`config.mk`:
```
export PLATFORM = asap7
export DESIGN_NAME = serial_subtractor16
export DESIGN_NICKNAME = d
export VERILOG_FILES = /design/src/rtl/adder_pkg.sv /design/src/rtl/full_subtractor.sv /design/src/rtl/serial_subtractor16.sv
export SDC_FILE = /design/constraint.sdc
export NUM_CORES = 1
export LEC_CHECK = 0
export CORE_ASPECT_RATIO = 1.4
export CORE_MARGIN = 1.2
export CORE_UTILIZATION = 40
export CORNER = BC
export CTS_CLUSTER_DIAMETER = 10
export DETAILED_ROUTE_END_ITERATION = 10
export DONT_BUFFER_PORTS = 1
export PLACE_DENSITY = 0.62
export SLEW_MARGIN = 20
export SYNTH_ARGS = -nofsm -noshare
export SYNTH_HDL_FRONTEND = slang
export SYNTH_SLANG_ARGS = --single-unit
```
`constraint.sdc`:
```
# times in ps, capacitances in fF
create_clock -name clk -period 170 [get_ports clk]
set_input_delay 34 -clock clk [delete_from_list [all_inputs] [get_ports clk]]
set_output_delay 34 -clock clk [all_outputs]
set_load 1 [all_outputs]
```
`src/rtl/adder_pkg.sv`:
```
// Shared definitions for the serial add/subtract family: default width and FSM state encoding.
package adder_pkg;

    localparam int WIDTH_DEFAULT = 16;

    // Encoding 2'd3 is unused and is steered back to IDLE by the FSM.
    typedef enum logic [1:0] {
        IDLE  = 2'd0,
        SHIFT = 2'd1,
        DONE  = 2'd2
    } state_t;

endpackage

```
`src/rtl/full_subtractor.sv`:
```
// Combinational 1-bit full subtractor cell: d = a - b - bin, with borrow-out.
module full_subtractor (
    input  logic a,
    input  logic b,
    input  logic bin,
    output logic d,
    output logic bout
);

    assign d    = a ^ b ^ bin;
    assign bout = (~a & b) | (~(a ^ b) & bin);

endmodule

```
`src/rtl/serial_subtractor16.sv`:
```
// Bit-serial subtractor: diff = a - b - bin, LSB first, one bit per clock, done pulse on completion.
module serial_subtractor16
    import adder_pkg::*;
#(
    parameter int WIDTH = WIDTH_DEFAULT
) (
    input  logic             clk,
    input  logic             rst_n,
    input  logic             start,
    input  logic [WIDTH-1:0] a,
    input  logic [WIDTH-1:0] b,
    input  logic             bin,
    output logic             busy,
    output logic             done,
    output logic [WIDTH-1:0] diff,
    output logic             bout
);

    localparam int CW = $clog2(WIDTH);
    localparam logic [CW-1:0] CNT_LAST = CW'(WIDTH - 1);

    state_t           state;
    logic [WIDTH-1:0] a_sr;
    logic [WIDTH-1:0] b_sr;
    logic [WIDTH-1:0] res_sr;
    logic             brw;
    logic [CW-1:0]    cnt;
    logic             d_bit;
    logic             brw_next;

    full_subtractor u_fs (
        .a    (a_sr[0]),
        .b    (b_sr[0]),
        .bin  (brw),
        .d    (d_bit),
        .bout (brw_next)
    );

    always_ff @(posedge clk or negedge rst_n) begin
        if (!rst_n) begin
            state  <= IDLE;
            busy   <= 1'b0;
            done   <= 1'b0;
            diff   <= '0;
            bout   <= 1'b0;
            a_sr   <= '0;
            b_sr   <= '0;
            res_sr <= '0;
            brw    <= 1'b0;
            cnt    <= '0;
        end else begin
            done <= 1'b0;
            case (state)
                // DONE accepts a new start exactly like IDLE for back-to-back operation.
                IDLE, DONE: begin
                    if (start) begin
                        a_sr  <= a;
                        b_sr  <= b;
                        brw   <= bin;
                        cnt   <= '0;
                        busy  <= 1'b1;
                        state <= SHIFT;
                    end else begin
                        state <= IDLE;
                    end
                end
                SHIFT: begin
                    res_sr <= {d_bit, res_sr[WIDTH-1:1]};
                    a_sr   <= {1'b0, a_sr[WIDTH-1:1]};
                    b_sr   <= {1'b0, b_sr[WIDTH-1:1]};
                    brw    <= brw_next;
                    if (cnt == CNT_LAST) begin
                        diff  <= {d_bit, res_sr[WIDTH-1:1]};
                        bout  <= brw_next;
                        done  <= 1'b1;
                        busy  <= 1'b0;
                        state <= DONE;
                    end else begin
                        cnt <= cnt + CW'(1);
                    end
                end
                default: begin
                    busy  <= 1'b0;
                    state <= IDLE;
                end
            endcase
        end
    end

endmodule

```
## After elaboration in Yosys (flattened, before gate mapping)

Cells that the tools add are included.
Widths: inputs -> output; s select.

- Word-level logic and storage cells: 48
- Bits of input ports: 36
- Bits in registers: 74

- Add/subtract/negate cells: 1
- Bitwise gates (word level): 7
- Equality and inequality tests: 6
- Reduce and logical (&&, ||, !) cells: 7
- Multiplexer cells: 17

Operators by type and width:

| operator | count |
|---|---|
| $pmux 16 s2 | 2 |
| $mux 16 | 2 |
| $mux 4 | 2 |
| $pmux 4 s2 | 1 |
| $mux 1 | 6 |
| $ne 2x2->1 const B | 3 |
| $reduce_and 2->1 | 3 |
| $add 4x1->4 const B | 1 |
| $eq 4x4->1 const B | 1 |
| $pmux 1 s2 | 2 |
| $pmux 2 s2 | 1 |
| $reduce_and 3->1 | 1 |
| $and 1x1->1 | 2 |
| $eq 2x1->1 const B | 1 |
| $eq 2x2->1 const B | 1 |
| $logic_not 2->1 | 1 |
| $mux 2 | 1 |
| $not 1->1 | 2 |
| $reduce_bool 2->1 | 1 |
| $reduce_or 2->1 | 1 |
| $xor 1x1->1 | 2 |
| $or 1x1->1 | 1 |

## Depth between registers and ports, before layout

Gate-level depths: netlist of run 1.

- Depth after elaboration: 5
- Mapped depth: 5
- Mapped depth without buffers: 4

## Hierarchy

A second synthesis of run 1 with hierarchy kept.

- Cell total of the unflattened synthesis: 319
- Area total of the unflattened synthesis: 50.461 sq um

Modules (own cells, without submodules):

| module | cells each | area an instance (sq um) | instances | seq. area each (sq um) |
|---|---|---|---|---|
| serial_subtractor16 | 316 | 50.111 | 1 | 27.673 |
| full_subtractor | 3 | 0.350 | 1 | 0.000 |

## Worst setup path before layout of run 1

No wires, ideal clock.

- Path type: register to register
- Start point: reg cnt[0]
- End point: reg diff[10]
- Clock period less this slack: 162.2 ps
- Cell stages (with the launch flop): 6
- Slack: 7.8 ps
- Arrival time: 147.2 ps
- Required time: 155.0 ps
- Setup time: 15.0 ps
- Cell sequence: DFFASRHQNx1 > OR4x1 > OR3x1 > BUFx6f > BUFx12f > AOI21x1

- Cells in the longest elaborated chain, start to end: 2

Ends and longest elaborated chain:

| item | RTL line | source |
|---|---|---|
| start: declaration | serial_subtractor16.sv:27 | `logic [CW-1:0] cnt;` |
| start signal: assignment | serial_subtractor16.sv:79 | `cnt <= cnt + CW'(1);` |
| $eq 4x4->1 | serial_subtractor16.sv:72 | `if (cnt == CNT_LAST) begin` |
| $reduce_and 2->1 (no line) | n/a |  |
| end signal: assignment | serial_subtractor16.sv:73 | `diff <= {d_bit, res_sr[WIDTH-1:1]};` |
| end: declaration | serial_subtractor16.sv:15 | `output logic [WIDTH-1:0] diff,` |

No other way between the ends.
A chain may end at the register's enable or synchronous reset.

## Final worst setup path of run 1

- Start point: reg state[0]
- End point: reg a_sr[14]

- Cells in the longest elaborated chain, start to end: 4

Ends and longest elaborated chain:

| item | RTL line | source |
|---|---|---|
| start: declaration | serial_subtractor16.sv:22 | `state_t state;` |
| start signal: assignment | serial_subtractor16.sv:41 | `state <= IDLE;` |
| start signal: assignment | serial_subtractor16.sv:62 | `state <= SHIFT;` |
| start signal: assignment | serial_subtractor16.sv:64 | `state <= IDLE;` |
| $eq 2x2->1 or $logic_not 2->1 (tied branches) | serial_subtractor16.sv:53 | `case (state)` |
| $reduce_or 2->1 | serial_subtractor16.sv:53 |  |
| $ne 2x2->1 (no line) or $reduce_bool 2->1 (tied branches) | n/a |  |
| $reduce_and 2->1 (no line) | n/a |  |
| end signal: assignment | serial_subtractor16.sv:69 | `a_sr <= {1'b0, a_sr[WIDTH-1:1]};` |
| end: declaration | serial_subtractor16.sv:23 | `logic [WIDTH-1:0] a_sr;` |

Several ways; a longest one is shown, not always the timed one.

==> out/results.txt, run 1 <==
Status -> finished clean
CP max stage cell -> DFFASRHQNx1
WL M3 -> 496 um
Yosys top cell area share -> 0.5492
Pin count of the biggest net entering global routing -> 74
Adder-Cell Fraction of Synth Area -> 0.004051
WL M4 -> 97 um
Vias -> 3,402
Unique masters post-synth -> 27
Hold WC Path Type -> in -> reg
Highest metal used -> M5
Layout cell share with drive strength beyond 1 -> 0.2050
Slew Viols, Final -> 0
CP Launch Type -> register
H-tree Lvls -> 3
Critical Path AT -> 197 ps
Vias/cell -> 6.359
Antenna fix cells -> 0
Worst-path maximum fanout -> 32
Fin. Hold Viols -> 0
Routed WL -> 946 um
Xor/xnor cell area share of the yosys netlist -> 0
Final setup vio count -> 0
Most frequent cells in the layout -> DFFASRHQNx1 (73), TIEHIx1 (73), INVx1 (62)
Largest family of logic cells by synthesized area -> compound AO/OA/AOI/OAI gates
CP Capture Type -> register
Fmax -> 6084 MHz
Final period util -> 0.9669
Worst IR Drop VDD -> 0.01070 V
Worst path max stage delay -> 47 ps
Tmin final -> 164.4 ps
Gr usage total -> 0.06214
Power density over the cells -> 47,380 mW/mm2
Starting Density -> 0.4138
Post-CTS Setup Bufs -> 0
First-pass GRT wire length -> 1.493 mm
Die W -> 11.89 um
M2 wire length -> 312 um
Worst-path clk slew -> 16 ps
Top post-synthesis cells by area -> DFFASRHQNx1 (55%), AO221x1 (9.3%), AND3x1 (8.2%)
Core box area -> 121.8 um2
Crit path kind -> reg -> reg
CTS Buffer Depth -> 2
Cell area after synthesis -> 50.39 um2
Die area -> 186.3 um2
Seq cells post-synth -> 73
Critical Path Sink -> a_sr[14]$_DFFE_PN0P_
Syn Inst Count -> 318
Most common cell on crit path -> BUFx6f
Clock Skew -> 3.024 ps
Critical Path RT -> 203 ps
Vert. Die Dim -> 15.68 um
CTS buffer count -> 9
P_leak -> 25.81 nW
GP Congestion -> 0.5029
Post-synthesis simple-gate area fraction -> 0.1487
Hpwl dp -> 619 um
Worst r2r path cells -> 5
Clock latency on the worst-skew pair -> 47 ps
Register-to-register setup slack -> 6 ps
Post-DRT Antenna Nets -> 0
Number of fill cells -> 608
P&R area growth vs syn -> 22.17%
DR pass1 iterations -> 4
CTS tree -> built
Slew headroom -> 0.8425
Final #Nets -> 472
Max_cap viols -> 0
Worst reg2reg endpoint -> a_sr[14]$_DFFE_PN0P_
Post-synthesis compound-gate area fraction -> 0.1970
Wire length per cell -> 1.768 um
CP startpoint -> state[0]$_DFFE_PN0P_
Site row count -> 48
CTS Sinks -> 73
Grt ovf -> 0
Post-synthesis sequential area ratio -> 0.5492
Multi-input logic area -> 17.74 um2
R2r startpoint -> state[0]$_DFFE_PN0P_
Sum Neg Setup Slack -> 0 ps
Leading area contributor after synthesis -> DFFASRHQNx1
Vias in the first global route -> 3,275
Synth Warn # -> 1
Initial DRC Count -> 170
Post-DP Area -> 55.72 um2
CP cell instances -> BUFx6f -> NAND2x2 -> OA21x2 -> BUFx6f -> AO221x1
RSZ-0062 raised after global routing -> no
Design area -> 61.56 um2
Reg area -> 27.67 um2
Port Buffers -> 0
Total I/O pin count -> 55
# DRC -> 0
Least-Margin Pin Slew -> 50.41 ps
Mapped Avg Cell Area -> 0.1585 um2
Root Driver -> BUFx4
==> registers in the layout, indices dropped and copies added, names as in the netlist <==
name,flops
a_sr,16
b_sr,16
bout,1
brw,1
busy,1
cnt,4
diff,16
done,1
res_sr,15
state,2
==> cells in the mapped netlist <==
| library cell | count |
|---|---|
| AND2x2 | 3 |
| AND3x1 | 47 |
| AND4x1 | 3 |
| AND4x2 | 1 |
| AND5x1 | 17 |
| AO211x2 | 1 |
| AO21x1 | 3 |
| AO221x1 | 32 |
| AO32x1 | 2 |
| AOI21x1 | 30 |
| BUFx12f | 1 |
| BUFx2 | 18 |
| BUFx3 | 7 |
| BUFx6f | 1 |
| DFFASRHQNx1 | 73 |
| FAx1 | 1 |
| INVx1 | 62 |
| NAND2x1 | 2 |
| NOR2x1 | 2 |
| OA21x2 | 3 |
| OA22x2 | 1 |
| OA31x2 | 2 |
| OAI22x1 | 1 |
| OR2x2 | 2 |
| OR3x1 | 1 |
| OR4x1 | 1 |
| TIEHIx1 | 1 |
==> worst min path at each step <==
stage               start                   end  slack, ps  cells past startpoint
floorplan           rst_n   a_sr[0]$_DFFE_PN0P_         17                      0
global placement    rst_n  diff[11]$_DFFE_PN0P_         20                      0
detailed placement  rst_n   diff[9]$_DFFE_PN0P_         19                      0
CTS                 start   a_sr[1]$_DFFE_PN0P_        0.3                      2
global route        start   b_sr[0]$_DFFE_PN0P_      0.006                      2
finish              start   b_sr[1]$_DFFE_PN0P_          5                      2
==> cell type report <==
| cell class | count | share of cell area |
|---|---|---|
| tie cells | 73 | 0.05187 |
| inverters | 62 | 0.04405 |
| well taps | 96 | 0.04548 |
| repair buffers | 61 | 0.09095 |
| clock buffers | 14 | 0.02842 |
| flip-flops and latches | 73 | 0.4495 |
| multi-input cells | 155 | 0.2883 |
| clock inverters | 1 | 0.001421 |
==> worst max-delay path, delay by kind of cell, from the launching register on <==
family | cells | cell delay, ps
AOI/OAI and AO/OA | 2 | 42
buffers and inverters | 2 | 42
DFF | 1 | 47
and+or+nand+nor | 1 | 14
==> cell families after synthesis <==
logic type,after synthesis
buf+inv,89
simple gates,79
compound gates,75
flops,73
fa+ha+maj,1
other cells,1
==> report_power, final <==
group	internal (W)	total [W]	switching, W
clock network	0.000255	0.000476	0.000220
logic	0.000544	0.00117	0.000626
registers	0.00108	0.00127	0.000188
==> routing by layer <==
layer  vias to the layer above  global-route usage
M1                        1282                   -
M6                           0                   0
M3                         181              0.1274
M4                          36             0.02424
M5                           0             0.02763
M7                           -                   0
M2                        1903              0.1251
==> timing repair <==
item | in CTS | in global routing
hold buffers | 36 | 8
endpoints found under the setup margin | 0 | 32
gates resized for setup | 0 | 3
hold endpoints to repair | 107 | 18
==> through the flow <==
stage / hold WS [ps] / instances / total power (W) / utilization / setup slack, ps
final: 5.461 / 535 / 0.002916 / 0.5055 / 5.626
after global routing: 0.006467 / 535 / 0.003023 / 0.5055 / 0.5501
after CTS: 0.2893 / 525 / 0.002915 / 0.4943 / 2.644
after detailed placement: 19.40 / 474 / 0.002414 / 0.4576 / 5.438
after global placement: 20.14 / 474 / 0.002397 / 0.4576 / 8.500
after floorplan: 17.10 / 390 / 0.002282 / - / 7.762
Power figures use the tool's default switching activity.
==> run 2, diff against run 1 <==
--- a/config.mk
+++ b/config.mk
@@ -13,6 +13,7 @@
 export DETAILED_ROUTE_END_ITERATION = 10
 export DONT_BUFFER_PORTS = 1
 export PLACE_DENSITY = 0.62
+export SETUP_SLACK_MARGIN = 30.0
 export SLEW_MARGIN = 20
 export SYNTH_ARGS = -nofsm -noshare
 export SYNTH_HDL_FRONTEND = slang
==> out/results.txt, run 2 (same netlist as run 1, synthesis figures left out) <==
Clock power share -> 0.142 (-0.021)
Sw frac -> 0.3461 (-0.008551)
Die area -> 186.3 um2 (unchanged)
Root Driver -> BUFx4
Vias in the first global route -> 3,484 (+6.4%)
Family with the most delay on the worst path -> simple AND/OR/NAND/NOR gates
Hold WC Path Type -> in -> reg
DR pass1 iterations -> 4 (unchanged)
Vias/cell -> 6.401 (+0.66%)
Power density over the cells -> 49,010 mW/mm2 (+3.4%)
Wire length per cell -> 1.763 um (-0.28%)
Status -> finished clean
CP cell instances -> OR4x1 -> OR3x2 -> BUFx6f -> AOI21x1
CTS Sinks -> 73 (unchanged)
CP Launch Type -> register
Vert. Die Dim -> 15.68 um (unchanged)
Worst-path clk slew -> 18 ps (about the same)
P_leak -> 29.93 nW (+16%)
CP max stage cell -> DFFASRHQNx1
Site row count -> 48 (unchanged)
Slew Viols, Final -> 0 (unchanged)
Critical Path AT -> 187 ps (-10 ps)
Worst-path maximum fanout -> 9 (-72%)
Fmax -> 6485 MHz (+6.6%)
Slew headroom -> 0.8019 (-0.04058)
Hpwl dp -> 614.9 um (-0.66%)
Final setup vio count -> 0 (unchanged)
P_int -> 0.002122 W (+13%)
Pre-CTS setup slack -> 11.11 ps (+5.674 ps)
Total I/O pin count -> 55 (unchanged)
Final period util -> 0.9071 (-0.05982)
Starting Density -> 0.4138 (unchanged)
Worst r2r path cells -> 4 (-1)
First-pass GRT wire length -> 1.601 mm (+7.2%)
P&R area growth vs syn -> 31.40%
H-tree Lvls -> 3 (unchanged)
Port Buffers -> 0 (unchanged)
Worst IR Drop VDD -> 0.01232 V (+15%)
CTS Buffer Depth -> 2 (unchanged)
RSZ-0062 raised after global routing -> yes
Clock latency on the worst-skew pair -> 46 ps (-2 ps)
Clock Skew -> 2.560 ps (-0.4635 ps)
Sum Neg Setup Slack -> 0 ps (unchanged)
Initial DRC Count -> 118 (-31%)
Grt ovf -> 0 (unchanged)
Tmin final -> 154.2 ps (-10.17 ps)
WP buf/inv -> 1 (-1)
CTS tree -> built
Final #Nets -> 502 (+6.4%)
Placed insts -> 474 (unchanged)
Least-Margin Pin Slew -> 63.40 ps (+12.98 ps)
CP Capture Type -> register
Fin. Hold Viols -> 0 (unchanged)
Worst reg2reg endpoint -> bout$_DFFE_PN0P_
Largest regs -> a_sr x16, b_sr x16, diff x16
Routed WL -> 998 um (+5.5%)
Fin Hold WS -> 2.128 ps (-3.333 ps)
Hold wc startpoint -> start
Antenna fix cells -> 0 (unchanged)
Sequential power share -> 0.387 (-0.049)
Post-DRT Antenna Nets -> 0 (unchanged)
Hold path endpoint -> brw$_DFFE_PN0P_
Max_cap viols -> 0 (unchanged)
Psw -> 0.001123 W (+8.6%)
Register-to-register setup slack -> 16 ps (+10 ps)
CTS buffer count -> 9 (unchanged)
Vias -> 3,623 (+6.5%)
Gr usage total -> 0.06629 (+0.004148)
Most frequent cells in the layout -> DFFASRHQNx1 (73), TIEHIx1 (73), INVx1 (59)
Post-Layout Cell Count -> 566 (+5.8%)
Die W -> 11.89 um (unchanged)
Core box area -> 121.8 um2 (unchanged)
# DRC -> 0 (unchanged)
R2r startpoint -> cnt[2]$_DFFE_PN0P_
Pin count of the biggest net entering global routing -> 74 (unchanged)
Worst setup margin -> 15.80 ps (+10.17 ps)
Layout cell share with drive strength beyond 1 -> 0.2809 (+0.07584)
Crit path kind -> reg -> reg
Worst path max stage delay -> 46 ps (-2 ps)
GP Congestion -> 0.5274 (+4.9%)
WHS Path Cells -> 2 (unchanged)
Critical Path RT -> 203 ps (about the same)
Combinational share of power -> 0.470 (+0.069)
[run 2: cell types whose count changed in the layout (fill, tap and decap cells not counted), moves of 2 or more]
| cell | delta |
|---|---|
| BUFx3 | +23 |
| BUFx6f | +10 |
| AND5x1 | -5 |
| AND5x2 | +5 |
| BUFx2 | -4 |
| INVx1 | -3 |
| INVx2 | +3 |
| BUFx12f | +2 |
[run 2: power groups by stage]
| stage | Combinational, W | Clock (W) | Sequential (W) |
|---|---|---|---|
| final | 0.00153 | 0.000462 | 0.00126 |
| after CTS | 0.00130 | 0.000466 | 0.00127 |
| after detailed placement | 0.00111 | 0 | 0.00130 |
| after floorplan | 0.00102 | 0 | 0.00128 |
| after global routing | 0.00160 | 0.000486 | 0.00128 |
| after global placement | 0.00110 | 0 | 0.00130 |
[run 2: layer usage]
layer  part of all wire  routed length [um]  GRT usage  vias to the layer above
M1                    -                   -          -                     1343
M2                 0.35                 345     0.1339                     2057
M3                 0.53                 525     0.1410                      191
M4                0.090                  90    0.02445                       32
M5                0.037                  37    0.02349                        0
M6                    0                   0          0                        0
M7                    0                   0          0                        -
[run 2: layout make-up]
type	count	area, um2
fillers	595	55.56
flip-flops and latches	73	27.67
multi-input cells	155	18.71
repair buffers	91	9.273
tie cells	73	3.193
well taps	96	2.799
inverters	62	2.756
clock buffers	15	1.720
clock inverters	1	0.08748
[run 2: worst reg2reg max path, stage delays in order, from the launching register on]
cell         delay (ps)
DFFASRHQNx1          46
OR4x1                31
OR3x2                31
BUFx6f               19
AOI21x1              14
[run 2: what timing repair did]
action,4_1_cts,5_1_grt
setup buffers,12,18
pin swaps,6,4
cloned,3,3
gates resized for setup,23,21
hold buffers,36,2
hold endpoints to repair,106,15
endpoints found under the setup margin,75,87
[run 2: how the worst max path moves through the flow]
stage                    startpoint                    to  slack (ps)  cells after the start
2_1_floorplan    cnt[0]$_DFFE_PN0P_  diff[10]$_DFFE_PN0P_           9                      5
3_3_place_gp   state[0]$_DFFE_PN0P_   diff[0]$_DFFE_PN0P_          14                      4
3_5_place_dp     cnt[0]$_DFFE_PN0P_   diff[8]$_DFFE_PN0P_          11                      4
4_1_cts          cnt[2]$_DFFE_PN0P_      bout$_DFFE_PN0P_          18                      4
5_1_grt        state[0]$_DFFE_PN0P_  a_sr[14]$_DFFE_PN0P_          14                      4
6_report         cnt[2]$_DFFE_PN0P_      bout$_DFFE_PN0P_          16                      4
[run 2: per-stage QoR]
step | cell area, um2 | total power (W) | util
2_1_floorplan | 53.65 | 0.002293 | -
3_3_place_gp | 55.61 | 0.002397 | 0.4567
3_5_place_dp | 55.61 | 0.002412 | 0.4567
4_1_cts | 62.02 | 0.003039 | 0.5093
5_1_grt | 66.21 | 0.003363 | 0.5437
6_report | 66.21 | 0.003245 | 0.5437
